**src/rtl/frame_scheduler.sv**
```systemverilog
// frame_scheduler: divides clk into a fixed frame period and sequences four update phases per frame.
// Define SCHED_WATCHDOG_EN to add a per-phase watchdog that skips a stuck phase and flags timeout_err.
module frame_scheduler #(
  parameter int TICK_CYCLES    = 1_000_000,
  parameter int TIMEOUT_CYCLES = 4096,
  parameter int CNT_W          = 32
) (
  input  logic        clk,
  input  logic        rst,
  input  logic        en,
  input  logic        pause,
  input  logic        clr_err,
  input  logic [3:0]  phase_done,
  output logic        frame_tick,
  output logic [3:0]  phase_start,
  output logic [1:0]  phase_id,
  output logic        busy,
  output logic [15:0] frame_cnt,
  output logic        overrun,
  output logic        timeout_err
);

  // bit3 = waiting, bit2 = starting, bits[1:0] = phase index
  typedef enum logic [3:0] {
    S_IDLE   = 4'b0000,
    S_START0 = 4'b0100,
    S_START1 = 4'b0101,
    S_START2 = 4'b0110,
    S_START3 = 4'b0111,
    S_WAIT0  = 4'b1000,
    S_WAIT1  = 4'b1001,
    S_WAIT2  = 4'b1010,
    S_WAIT3  = 4'b1011
  } state_t;

  localparam logic [CNT_W-1:0] LAST_CNT = CNT_W'(TICK_CYCLES - 1);

  if (TICK_CYCLES < 2 || TIMEOUT_CYCLES < 1) begin : g_param_check
    $error("frame_scheduler: TICK_CYCLES must be >= 2 and TIMEOUT_CYCLES >= 1");
  end

  state_t           r_state;
  state_t           w_next;
  logic [CNT_W-1:0] r_cnt;
  logic             r_frame_tick;
  logic [1:0]       r_phase_id;
  logic [15:0]      r_frame_cnt;
  logic             r_overrun;
  logic             w_tick;
  logic             w_in_wait;
  logic             w_in_start;
  logic [1:0]       w_idx;
  logic             w_expire;
  logic             w_adv;
  logic             w_accept;
  logic             w_frame_done;
  logic [3:0]       w_start;

  // Frame tick counter: en=0 clears, pause freezes, wrap edge is the tick
  always_ff @(posedge clk or posedge rst) begin
    if (rst) begin
      r_cnt <= '0;
    end else if (!en) begin
      r_cnt <= '0;
    end else if (!pause) begin
      r_cnt <= (r_cnt == LAST_CNT) ? '0 : r_cnt + CNT_W'(1);
    end
  end

  assign w_tick     = en & ~pause & (r_cnt == LAST_CNT);
  assign w_in_wait  = r_state[3] & ~r_state[2];
  assign w_in_start = r_state[2] & ~r_state[3];
  assign w_idx      = r_state[1:0];
  assign w_adv      = w_in_wait & (phase_done[w_idx] | w_expire);

  always_comb begin
    w_next       = r_state;
    w_accept     = 1'b0;
    w_frame_done = 1'b0;
    w_start      = 4'b0000;
    if (w_in_start) begin
      w_start = 4'b0001 << w_idx;
      w_next  = state_t'({2'b10, w_idx});
    end else if (w_in_wait) begin
      if (w_adv) begin
        if (w_idx == 2'd3) begin
          // a tick landing on the final done starts the next frame without overrun
          w_frame_done = 1'b1;
          w_accept     = w_tick;
          w_next       = w_tick ? S_START0 : S_IDLE;
        end else begin
          w_next = state_t'({2'b01, w_idx + 2'd1});
        end
      end
    end else begin
      w_next = S_IDLE;
      if (r_state == S_IDLE && w_tick) begin
        w_accept = 1'b1;
        w_next   = S_START0;
      end
    end
  end

  always_ff @(posedge clk or posedge rst) begin
    if (rst) begin
      r_state      <= S_IDLE;
      r_frame_tick <= 1'b0;
      r_phase_id   <= 2'd0;
      r_frame_cnt  <= 16'd0;
      r_overrun    <= 1'b0;
    end else begin
      r_state      <= w_next;
      r_frame_tick <= w_tick;
      if (w_in_start) begin
        r_phase_id <= w_idx;
      end
      if (w_frame_done) begin
        r_frame_cnt <= r_frame_cnt + 16'd1;
      end
      if (w_tick && !w_accept) begin
        r_overrun <= 1'b1;
      end else if (clr_err) begin
        r_overrun <= 1'b0;
      end
    end
  end

`ifdef SCHED_WATCHDOG_EN
  localparam int WD_W = $clog2(TIMEOUT_CYCLES + 1);

  logic [WD_W-1:0] r_wd;
  logic            r_timeout;

  // Restarts on every non-WAIT cycle, so each WAITn begins counting from zero
  always_ff @(posedge clk or posedge rst) begin
    if (rst) begin
      r_wd      <= '0;
      r_timeout <= 1'b0;
    end else begin
      r_wd <= w_in_wait ? r_wd + WD_W'(1) : '0;
      if (w_expire && !phase_done[w_idx]) begin
        r_timeout <= 1'b1;
      end else if (clr_err) begin
        r_timeout <= 1'b0;
      end
    end
  end

  assign w_expire    = w_in_wait & (r_wd == WD_W'(TIMEOUT_CYCLES - 1));
  assign timeout_err = r_timeout;
`else
  assign w_expire    = 1'b0;
  assign timeout_err = 1'b0;
`endif

  assign frame_tick  = r_frame_tick;
  assign phase_start = w_start;
  assign phase_id    = r_phase_id;
  assign busy        = (r_state != S_IDLE);
  assign frame_cnt   = r_frame_cnt;
  assign overrun     = r_overrun;

endmodule
```
**config.mk**
```make
export PLATFORM = asap7
export DESIGN_NAME = frame_scheduler
export DESIGN_NICKNAME = d
export VERILOG_FILES = /design/src/rtl/frame_scheduler.sv
export SDC_FILE = /design/constraint.sdc
export NUM_CORES = 1
export LEC_CHECK = 0
export ABC_AREA = 1
export BUFFER_PORTS_ARGS = -buffer_cell BUFx2_ASAP7_75t_R
export CAP_MARGIN = 25
export CORE_UTILIZATION = 61
export CORNER = WC
export DETAILED_ROUTE_END_ITERATION = 8
export PLACE_DENSITY = 0.83
export RECOVER_POWER = 100
export SYNTH_ARGS = -nofsm -noshare
export SYNTH_HDL_FRONTEND = slang
export SYNTH_SLANG_ARGS = --single-unit
```
**constraint.sdc**
```tcl
# times in ps, capacitances in fF
create_clock -name clk -period 530 [get_ports clk]
set_clock_uncertainty 15 [all_clocks]
set_input_delay 106 -clock clk [delete_from_list [all_inputs] [get_ports clk]]
set_output_delay 106 -clock clk [all_outputs]
set_load 10 [all_outputs]
```
### Yosys cells after proc, flatten, opt, wreduce, memory -nomap -nowiden

Index checks and enable logic that the tools add are counted.

* RAM bits: 0
* latch bits: 0
* output and inout bits: 26
* memories kept: 0
* logic and storage cells: 56
* input bits: 9
* bits in registers: 56
* memory bits (read-only): 0

* muxes and demuxes: 23
* div/mod/pow operators: 0
* add/sub/neg operators: 3
* reductions and logical operators: 7
* order comparisons: 1
* eq/ne operators: 5
* bitwise logic cells: 9
* shifts and indexed selects: 1
* $mul: 0

Operators by type and width (number)
* $mux 32: 3
* $add 32x1->32 const B: 1
* $eq 32x20->1 const B: 1
* $add 16x1->16 const B: 1
* $mux 4: 4
* $mux 1: 12
* $mux 3: 3
* $and 1x1->1: 5
* $logic_not 4->1: 1
* $not 1->1: 4
* $reduce_bool 4->1: 1
* $shl 1x2->4 const A: 1
* $lt 2x3->1 const B: 1
* $ne 3x1->1 const B: 1
* $add 2x1->2 const B: 1
* $bmux 1 s2: 1
* $eq 2x2->1 const B: 1
* $logic_and 1x1->1: 2
* $ne 2x1->1 const B: 1
* $ne 2x2->1 const B: 1
* $reduce_and 2->1: 1
* $reduce_bool 2->1: 1
* $logic_not 1->1: 1

### Depth between registers and ports, before layout

Gate-level depths: netlist of run 1.

* word-level depth: 10
* depth in mapped cells: 9
* mapped depth without buffers: 8

### Least setup slack after synthesis of run 1

No wires, ideal clock.

* path type: register to register
* from: register r_frame_cnt[5], in the netlist frame_cnt[5]
* to: register r_frame_cnt[11], in the netlist frame_cnt[11]
* data required time: 480.6 ps
* library setup time: 34.4 ps
* buffers on the path: 0
* slack: 75.9 ps
* clock period less this slack: 454.1 ps
* cell stages (with the launch flop): 7
* arrival time: 404.7 ps
* cells stage by stage: DFFASRHQNx1 INVx1 AND2x2 NAND3x1 NOR3x2 NAND2x1 XOR2x2

* word-level cells in the longest chain between the ends: 1

RTL lines
* start, declared: RTL line 47 `logic [15:0] r_frame_cnt;`
* start signal, assigned: RTL line 118 `r_frame_cnt <= r_frame_cnt + 16'd1;`
* $add 16x1->16: RTL line 118

Every way passes these cells.
A chain may end at the register's enable or synchronous reset.

### Worst setup path after layout of run 1

* from: register r_state[2]
* to: output port phase_start[2]

* word-level cells in the longest chain between the ends: 2

RTL lines
* start, declared: RTL line 42 `state_t r_state;`
* start signal, assigned: RTL line 112 `r_state <= w_next;`
* $and 1x1->1: RTL line 72 `assign w_in_start = r_state[2] & ~r_state[3];`
* $mux 4: RTL line 81 `if (w_in_start) begin`
* end, declared: RTL line 15 `output logic [3:0] phase_start,`

Every way passes these cells.

==> results.json, run 1 <==
{
  "status": "finished, violations left",
  "violations": "slew limit",
  "cts_root_buf": "BUFx2",
  "async_flop_share_pct": 100,
  "use_m2_pct": 19.8,
  "cp.required_ps": 409,
  "fin_setup_tns_ps": 0,
  "die_h_um": 11.6,
  "clk_pin_slew_ps": 80,
  "grt_start_max_net_pins": 30,
  "io_buffers": 33,
  "cap_violations": 0,
  "htree_levels": 2,
  "cp_top_family": "flip-flops",
  "yosysTopAreaCellShare_pct": 37.7,
  "gr-total-overflow": 0,
  "hold_buffers": 0,
  "cts_sinks": 56,
  "areaGrowthSynthToFinish_pct": 12.8,
  "placementRows": 35,
  "synth-simple-area-share_pct": 37.0,
  "syn_avg_cell_area_um2": 0.133,
  "core_um2": 90.3,
  "diodes": 0,
  "timing.final.crit_share_pct": 95.7,
  "hold_path_end": "overrun$_DFFE_PP0P_",
  "ir_worst_vdd_mv": 2.58,
  "synth_common_cells": "NOR2x1, DFFASRHQNx1, INVx1",
  "powerDensity_nw_per_um2": 4440,
  "synth-seq-cells": 56,
  "r2r-end": "r_cnt[24]$_DFFE_PP0P_",
  "yosysSeqAreaShare_pct": 37.7,
  "crit_chain": "NOR2x2 > AND3x1 > BUFx2",
  "hold_viol_final": 0,
  "worstSetupPathType": "reg2out",
  "use_m3_pct": 20.4,
  "viasPerCell": 6.43,
  "grtUsagem4_pct": 1.74,
  "utilization_pct": 70.3,
  "cp-end-kind": "output port",
  "ys_warn_count": 1,
  "ys_top_cells_by_area": "DFFASRHQNx1, NOR2x1, NAND2x1, OAI21x1, AOI21x1",
  "n_fill_cell": 490,
  "start_util_pct": 62.3,
  "crit_slowest_cell": "DFFASRHQNx1",
  "cp-start-kind": "register",
  "crit_fanout": 10,
  "firstDrtPassIters": 4,
  "rr_startpoint": "r_cnt[0]$_DFFE_PP0P_",
  "worst_pin_slew_ps": 377,
  "grt_pass1_vias": 3564,
  "numCtsBuffers": 5,
  "crit_path_max_incr_delay_ps": 135,
  "yosysUniqueCellTypes": 36,
  "synth_xor_area_share_pct": 3.99,
  "final_nets": 526,
  "grt.total_usage_pct": 9.01,
  "min-delay-start": "clr_err",
  "synth_comb_area_leader": "simple AND/OR/NAND/NOR gates",
  "relSlewSlack_pct": -17.7,
  "drcViolationCount": 0,
  "yosys.area_share.adder_pct": 0,
  "leakage_nw": 630,
  "grt_busiest_layer": "M3",
  "synthesis.area_um2": 56.3,
  "crit_arrival_ps": 386,
  "critPathLaunch": "r_state[2]$_DFFE_PP0P_",
  "cts_tree": "done",
  "routed_wl_um": 971,
  "via_count": 3778,
  "grt_pass1_wl_mm": 1.63,
  "multi_input_area_um2": 30.7,
  "hp-class": "in2reg",
  "fin_crit_ps": 507,
  "setup_viol": 0,
  "die-area_um2": 135,
  "drt-initial-drc-count": 59,
  "critPathBufInv": 1,
  "rsz0062_at_grt": "no",
  "fp.dieW_um": 11.6,
  "gp_congestion": 0.509,
  "clk_latency_ps": 91,
  "final_cell_area_um2": 63.5,
  "clockBufferDepth": 2,
  "yosys.cell_count.top_type": "NOR2x1",
  "antenna_left": 0,
  "dp_hpwl_um": 774,
  "slew_violations": 30,
  "synth.largest_area_cell": "DFFASRHQNx1",
  "ff2ff_setup_slack_ps": 27,
  "regArea_um2": 21.2,
  "placed_area_um2": 62.6,
  "wire_per_inst_um": 1.65,
  "synth-compound-area-share_pct": 14.0,
  "min_path_cells": 3,
  "synthCells": 423,
  "layout-drive-gt1-share_pct": 20.8,
  "io_pins": 35,
  "rr_worst_depth": 7,
  "synth_top_flop_cell": "DFFASRHQNx1",
  "fmaxAchievable_mhz": 1970
}
layer usage:
metal,part of all wire (%),vias up,routed length [µm]
M1,-,1481,-
M6,0,0,0
M4,7.2,21,70
M3,54,192,529
M7,0,-,0
M5,1.9,0,18
M2,36,2084,353
layout make-up:
cell class | count | area share, %
multi-input cells | 290 | 48.4
flip-flops and latches | 56 | 33.4
repair buffers | 44 | 5.10
inverters | 63 | 4.50
tie cells | 57 | 3.93
well taps | 70 | 3.22
clock buffers | 7 | 1.22
clock inverters | 1 | 0.161
cells in the final DEF, fill, tap and decap left out:
cell / count
NOR2x2: 5
NAND2x1: 51
OR3x1: 5
AND4x2: 1
AOI21x1: 21
NAND3x1: 13
OR2x2: 1
OA211x2: 1
XNOR2x2: 1
OR4x1: 4
OAI21x1: 22
AOI221x1: 1
AND2x2: 15
AO32x1: 1
BUFx3: 2
NOR2x1: 64
INVx1: 57
NAND3x2: 1
AND2x4: 1
BUFx10: 2
TIELOx1: 1
INVx2: 5
AND3x1: 20
INVx3: 1
INVx5: 1
AND4x1: 11
XOR2x2: 13
DFFASRHQNx1: 56
NAND2x2: 2
NOR3x1: 11
AO21x1: 14
OA21x2: 9
AOI22x1: 2
BUFx2: 47
TIEHIx1: 56
tightest hold or removal path, stage by stage:
cell	delay, ps
BUFx2	19
OR2x2	25
OAI21x1	10
cell families (layout without fill, tap and decap cells):
kind of cell / Yosys count / count (layout)
AO/OA/AOI/OAI: 71 / 71
XOR/XNOR: 14 / 14
buffers and inverters: 75 / 115
flip-flops: 56 / 56
other: 2 / 57
AND/OR/NAND/NOR: 205 / 205
state kept, by name (all words and copies together), names as in the netlist:
register / flops
frame_cnt: 16
frame_tick: 1
overrun: 1
phase_id: 2
r_cnt: 32
r_state: 4
metrics by stage:
stage | power [mW] | hold slack (ps) | setup WS [ps] | std cells
after floorplan | 0.212 | 66.1 | 75.9 | 478
after global placement | 0.228 | 69.7 | 57.9 | 576
after detailed placement | 0.229 | 69.5 | 51.9 | 576
after CTS | 0.284 | 13.3 | 10.1 | 588
after global routing | 0.292 | 8.58 | 5.89 | 588
final | 0.282 | 14.9 | 22.7 | 588
report_power, final:
part           internal [mW]  leakage (nW)  total [mW]  switching, mW
combinational         0.0430           499       0.138         0.0943
sequential            0.0813           116      0.0925         0.0111
clock                 0.0213          15.0      0.0518         0.0305
total                  0.146           630       0.282          0.136
how the worst max path moves through the flow:
stage | cells past startpoint | slack [ps] | endpoint
after detailed placement | 8 | 52 | overrun$_DFFE_PP0P_
after global placement | 8 | 58 | overrun$_DFFE_PP0P_
after global routing | 4 | 6 | phase_start[0]
final | 3 | 23 | phase_start[2]
after CTS | 4 | 10 | busy
after floorplan | 6 | 76 | frame_cnt[11]$_DFFE_PP0P_
what timing repair did:
action                                  in CTS  in global routing
endpoints found under the setup margin       5                  1
setup buffers                                4                  0
gates resized for setup                      1                  1
Power figures use the tool's default switching activity.
==> run 2: changes to the inputs <==
--- a/config.mk
+++ b/config.mk
@@ -5,13 +5,12 @@
 export SDC_FILE = /design/constraint.sdc
 export NUM_CORES = 1
 export LEC_CHECK = 0
-export ABC_AREA = 1
 export BUFFER_PORTS_ARGS = -buffer_cell BUFx2_ASAP7_75t_R
 export CAP_MARGIN = 25
-export CORE_UTILIZATION = 61
+export CORE_UTILIZATION = 59
 export CORNER = WC
 export DETAILED_ROUTE_END_ITERATION = 8
-export PLACE_DENSITY = 0.83
+export PLACE_DENSITY = 0.81
 export RECOVER_POWER = 100
 export SYNTH_ARGS = -nofsm -noshare
 export SYNTH_HDL_FRONTEND = slang
==> run 2 against run 1 <==
Net effect: the flow still finishes with violations (slew limit); sequential share of layout area rose by 8.3 points; cell count fell by 23%; sequential power fell by 21%; hold slack improved by 0.93 ps; synthesized area fell by 23%; critical path depth rose by 1; register-to-register slack improved by 2 ps; wire length fell by 29%; critical endpoint is now busy; largest cell class is now registers; highest routed layer unchanged.
==> results.json, run 2 <==
{
  "fin_ws_ps": 19.1,
  "die_h_um": 10.6,
  "via_count": 2879,
  "min-delay-start": "clr_err",
  "gp_congestion": 0.557,
  "final_common_cell": "BUFx2",
  "rsz0062_at_grt": "no",
  "synth_common_cells": "DFFASRHQNx1, INVx1, AND2x2",
  "viasPerCell": 6.37,
  "clockBufferDepth": 2,
  "crit_chain": "BUFx2 > AND4x2 > INVx1 > BUFx2",
  "crit_path_max_incr_delay_ps": 102,
  "r2r-end": "frame_cnt[15]$_DFFE_PP0P_",
  "firstDrtPassIters": 3,
  "diodes": 0,
  "worst_pin_slew_ps": 368,
  "wl_m2_um": 253,
  "setup_viol": 0,
  "p_int_mw": 0.103,
  "yosysUniqueCellTypes": 32,
  "final_cells": 452,
  "hold_viol_final": 0,
  "synthesis.area_um2": 43.4,
  "numCtsBuffers": 5,
  "crit_slowest_cell": "DFFASRHQNx1",
  "areaGrowthSynthToFinish_pct": 17.2,
  "grt.total_usage_pct": 7.79,
  "layout-drive-gt1-share_pct": 32.3,
  "share_comb_of_total_power_pct": 36.7,
  "antenna_left": 0,
  "yosys.cell_count.top_type": "DFFASRHQNx1",
  "critPathBufInv": 3,
  "dp_hpwl_um": 521,
  "leakage_nw": 504,
  "final_nets": 398,
  "cp-start-kind": "register",
  "hold_path_end": "overrun$_DFFE_PP0P_",
  "rr_startpoint": "frame_cnt[1]$_DFFE_PP0P_",
  "clk_latency_ps": 92,
  "p_sw_share_pct": 43.8,
  "die-area_um2": 112,
  "fmaxAchievable_mhz": 1960,
  "start_util_pct": 60.7,
  "ys_top_cells_by_area": "DFFASRHQNx1, XNOR2x2, OAI21x1, AND2x2, OR3x1",
  "grt_pass1_wl_mm": 1.15,
  "relSlewSlack_pct": -14.9,
  "slew_violations": 29,
  "m4WireLength_um": 66,
  "synth_top_flop_cell": "DFFASRHQNx1",
  "violations": "slew limit",
  "routed_wl_um": 687,
  "fin_crit_ps": 511,
  "htree_levels": 2,
  "async_flop_share_pct": 100,
  "cp_top_family": "buffers and inverters",
  "clk_pin_slew_ps": 80,
  "path_common_cell": "BUFx2",
  "post-place-ws_ps": 26.9,
  "ir_worst_vdd_mv": 1.28,
  "synthCells": 288,
  "timing.final.crit_share_pct": 96.4,
  "cts_root_buf": "BUFx2",
  "crit_fanout": 9,
  "yosysTopAreaCellShare_pct": 49.0,
  "gr-total-overflow": 0,
  "grt_pass1_vias": 2656,
  "hp-class": "in2reg",
  "cts_sinks": 56,
  "power.share.clock_pct": 23.6,
  "final_cell_mix": "BUFx2, DFFASRHQNx1, TIEHIx1",
  "largest_reg_flops": 32,
  "fin_setup_tns_ps": 0,
  "io_buffers": 33,
  "cts_tree": "done",
  "core_um2": 71.4,
  "ys_warn_count": 1,
  "p_sw_mw": 0.0805,
  "cp.required_ps": 409,
  "dp_cells": 443,
  "worstSetupPathType": "reg2out",
  "synth-seq-cells": 56,
  "crit_arrival_ps": 390,
  "powerDensity_nw_per_um2": 3620,
  "fp.dieW_um": 10.6,
  "min_path_cells": 3,
  "cap_violations": 0,
  "grt_start_max_net_pins": 30,
  "yosysSeqAreaShare_pct": 49.0,
  "wire_per_inst_um": 1.52,
  "placementRows": 31,
  "drt-initial-drc-count": 91,
  "synth.largest_area_cell": "DFFASRHQNx1",
  "m3_wirelength_um": 349,
  "utilization_pct": 71.2,
  "io_pins": 35,
  "syn_avg_cell_area_um2": 0.151,
  "drcViolationCount": 0,
  "regMostFlops": "r_cnt",
  "cp-end-kind": "output port",
  "status": "finished, violations left",
  "finalPower_mw": 0.184,
  "seqPwrFrac_pct": 39.7,
  "rr_worst_depth": 5,
  "ff2ff_setup_slack_ps": 28
}
==> run 2: power by group through the flow <==
stage,Sequential [mW],Combinational (mW),Clock [mW]
2_1_floorplan,0.0762,0.0552,0
3_3_place_gp,0.0750,0.0669,0
3_5_place_dp,0.0751,0.0671,0
4_1_cts,0.0730,0.0673,0.0438
5_1_grt,0.0735,0.0702,0.0466
6_report,0.0730,0.0675,0.0433
==> run 2: what timing repair did <==
item | 4_1_cts | 5_1_grt
setup endpoints to repair | 0 | 0
resized for setup | 0 | 0
endpoints found under the hold margin | 1 | 0
setup buffers | 0 | 0
hold buffers | 1 | 0
==> run 2: cell type report <==
type	count	area [µm²]
Tie cell	57	2.49
Inverter	36	1.57
Clock inverter	3	0.277
Clock buffer	5	0.365
Sequential cell	56	21.2
Multi-Input combinational cell	180	19.2
Fill cell	382	20.6
Tap cell	62	1.81
Timing Repair Buffer	53	3.86
==> run 2: worst reg2reg max path: cells and delay by family, from the launching register on <==
family	cells	stage delay, ps
AND/OR/NAND/NOR	4	319
XOR/XNOR	1	21
flip-flops	1	123
==> run 2: per-stage QoR <==
stage                     hold WS, ps  instance area [µm²]
after floorplan                  63.8                 45.8
after CTS                        15.9                 50.9
after global placement           69.6                 50.2
after global routing             10.4                 50.8
final                            15.8                 50.8
after detailed placement         70.3                 50.2
==> run 2: worst max path at each step <==
stage / to / depth (start not counted) / startpoint
2_1_floorplan: frame_cnt[15]$_DFFE_PP0P_ / 7 / r_state[0]$_DFFE_PP0P_
3_3_place_gp: r_cnt[15]$_DFFE_PP0P_ / 6 / pause
3_5_place_dp: r_cnt[31]$_DFFE_PP0P_ / 7 / pause
4_1_cts: busy / 4 / r_state[0]$_DFFE_PP0P_
5_1_grt: busy / 4 / r_state[0]$_DFFE_PP0P_
6_report: busy / 4 / r_state[0]$_DFFE_PP0P_
==> run 2: layer usage <==
metal	vias to the layer above	share of wire [%]	track usage, %
M7	-	0	0
M2	1586	37	17.5
M5	0	2.5	2.05
M6	0	0	0
M4	25	9.6	2.23
M3	162	51	16.2
M1	1106	-	-
==> run 2: logic make-up after synthesis <==
| group | count (synthesis) | synth area share, % |
|---|---|---|
| flip-flops | 56 | 49.0 |
| AO/OA/AOI/OAI | 33 | 8.47 |
| XOR/XNOR | 26 | 9.68 |
| AND/OR/NAND/NOR | 121 | 26.2 |
| buffers and inverters | 50 | 6.52 |
| other | 2 | 0.202 |
==> run 3: changes to the inputs <==
--- a/config.mk
+++ b/config.mk
@@ -9,6 +9,7 @@
 export CAP_MARGIN = 25
 export CORE_UTILIZATION = 59
 export CORNER = WC
+export CTS_BUF_LIST = BUFx16f_ASAP7_75t_R
 export DETAILED_ROUTE_END_ITERATION = 8
 export PLACE_DENSITY = 0.81
 export RECOVER_POWER = 100
==> run 3 against run 2 <==
Net effect: the run still ends with slew limit unresolved; worst setup slack improved by 21 ps; register-to-register slack improved by 12 ps; cell count decreased by 0.22%; hold slack better by 29 ps; combinational power is 0.7% lower.
==> results.json, run 3 (synthesis results as in run 2) <==
{
  "wire_per_inst_um": 1.53,
  "critPathBufInv": 0,
  "cp-start-kind": "register",
  "post-cts-setup-buffers": 0,
  "layout-drive-gt1-share_pct": 32.1,
  "clk_latency_ps": 58,
  "finalPower_mw": 0.232,
  "viasPerCell": 6.38,
  "hp-class": "in2reg",
  "drt-initial-drc-count": 129,
  "crit_chain": "OR2x2 > OR5x1 > OR5x2 > OR5x1 > XNOR2x1",
  "regMostFlops": "r_cnt",
  "setup_viol": 0,
  "gp_congestion": 0.557,
  "die-area_um2": 112,
  "antenna_left": 0,
  "grt_pass1_wl_mm": 1.15,
  "utilization_pct": 72.8,
  "clockBufferDepth": 2,
  "post-place-ws_ps": 26.9,
  "m3_wirelength_um": 353,
  "clk_pin_slew_ps": 18,
  "rsz0062_at_grt": "no",
  "fin_setup_tns_ps": 0,
  "worst_pin_slew_ps": 372,
  "grt_pass1_vias": 2656,
  "cts_tree": "done",
  "grt.total_usage_pct": 7.80,
  "cts_resized": 0,
  "cp-end-kind": "register",
  "grt_start_max_net_pins": 30,
  "wl_m2_um": 255,
  "fp.dieW_um": 10.6,
  "path_common_cell": "OR5x1",
  "crit_slowest_cell": "OR5x2",
  "fin_ws_ps": 40.4,
  "hold_viol_final": 0,
  "cts_sinks": 56,
  "routed_wl_um": 688,
  "start_util_pct": 60.7,
  "io_buffers": 33,
  "final_nets": 397,
  "htree_levels": 2,
  "powerDensity_nw_per_um2": 4460,
  "ir_worst_vdd_mv": 2.24,
  "cp.required_ps": 540,
  "cp_top_family": "simple AND/OR/NAND/NOR gates",
  "violations": "slew limit",
  "leakage_nw": 534,
  "via_count": 2876,
  "crit_fanout": 6,
  "numCtsBuffers": 5,
  "crit_arrival_ps": 499,
  "diodes": 0,
  "hold_buffers": 0,
  "relSlewSlack_pct": -16.3,
  "slew_violations": 29,
  "core_um2": 71.4,
  "final_cell_mix": "DFFASRHQNx1, TIEHIx1, BUFx2",
  "m4WireLength_um": 62,
  "io_pins": 35,
  "timing.final.crit_share_pct": 92.4,
  "dp_hpwl_um": 521,
  "gr-total-overflow": 0,
  "cap_violations": 0,
  "drcViolationCount": 0,
  "die_h_um": 10.6,
  "largest_reg_flops": 32,
  "status": "finished, violations left",
  "fin_crit_ps": 490,
  "worstSetupPathType": "reg2reg",
  "firstDrtPassIters": 3,
  "fmaxAchievable_mhz": 2040,
  "cts_root_buf": "BUFx16f",
  "placementRows": 31,
  "areaGrowthSynthToFinish_pct": 19.9,
  "crit_path_max_incr_delay_ps": 105
}
[run 3: cell types whose count changed in the layout (fill, tap and decap cells not counted)]
| cell | delta |
|---|---|
| BUFx2 | -6 |
| BUFx16f | +5 |
[run 3: final timing paths]
kind / cells past startpoint / to / startpoint / slack (ps)
worst max-delay path: 5 / frame_cnt[15]$_DFFE_PP0P_ / frame_cnt[1]$_DFFE_PP0P_ / 40
worst max register to register: 5 / frame_cnt[15]$_DFFE_PP0P_ / frame_cnt[1]$_DFFE_PP0P_ / 40
min in group asynchronous: 2 / frame_cnt[2]$_DFFE_PP0P_ / rst / 138
worst min register to register: 1 / overrun$_DFFE_PP0P_ / overrun$_DFFE_PP0P_ / 70
worst min-delay path: 2 / overrun$_DFFE_PP0P_ / clr_err / 45
max in group asynchronous: 3 / frame_cnt[4]$_DFFE_PP0P_ / rst / 136
[run 3: metal layers]
metal / vias to the layer above / share of wire, % / track usage, %
M6: 0 / 0 / 0
M7: - / 0 / 0
M5: 0 / 2.5 / 2.05
M1: 1104 / - / -
M4: 21 / 9.0 / 1.97
M3: 162 / 51 / 16.4
M2: 1589 / 37 / 17.6
[run 3: where the power goes]
group | switching, mW | internal, mW | total (mW)
clock | 0.0374 | 0.0535 | 0.0910
combinational | 0.0441 | 0.0225 | 0.0670
sequential | 0.00327 | 0.0704 | 0.0738
total | 0.0848 | 0.146 | 0.232
[run 3: area by class of cell]
class	instances	area (µm²)
clock inverter	3	0.277
multi-input combinational	180	19.2
sequential	56	21.2
clock buffer	5	1.60
tap	62	1.81
timing repair buffer	52	3.79
tie	57	2.49
inverter	36	1.57
fill	375	19.4
[run 3: metrics by stage]
stage / hold WS, ps / cells / cell area (µm²)
after global routing: 42.3 / 451 / 52.0
after floorplan: 63.8 / 343 / 45.8
after CTS: 44.3 / 451 / 52.1
after global placement: 69.6 / 443 / 50.2
final: 44.7 / 451 / 52.0
after detailed placement: 70.3 / 443 / 50.2
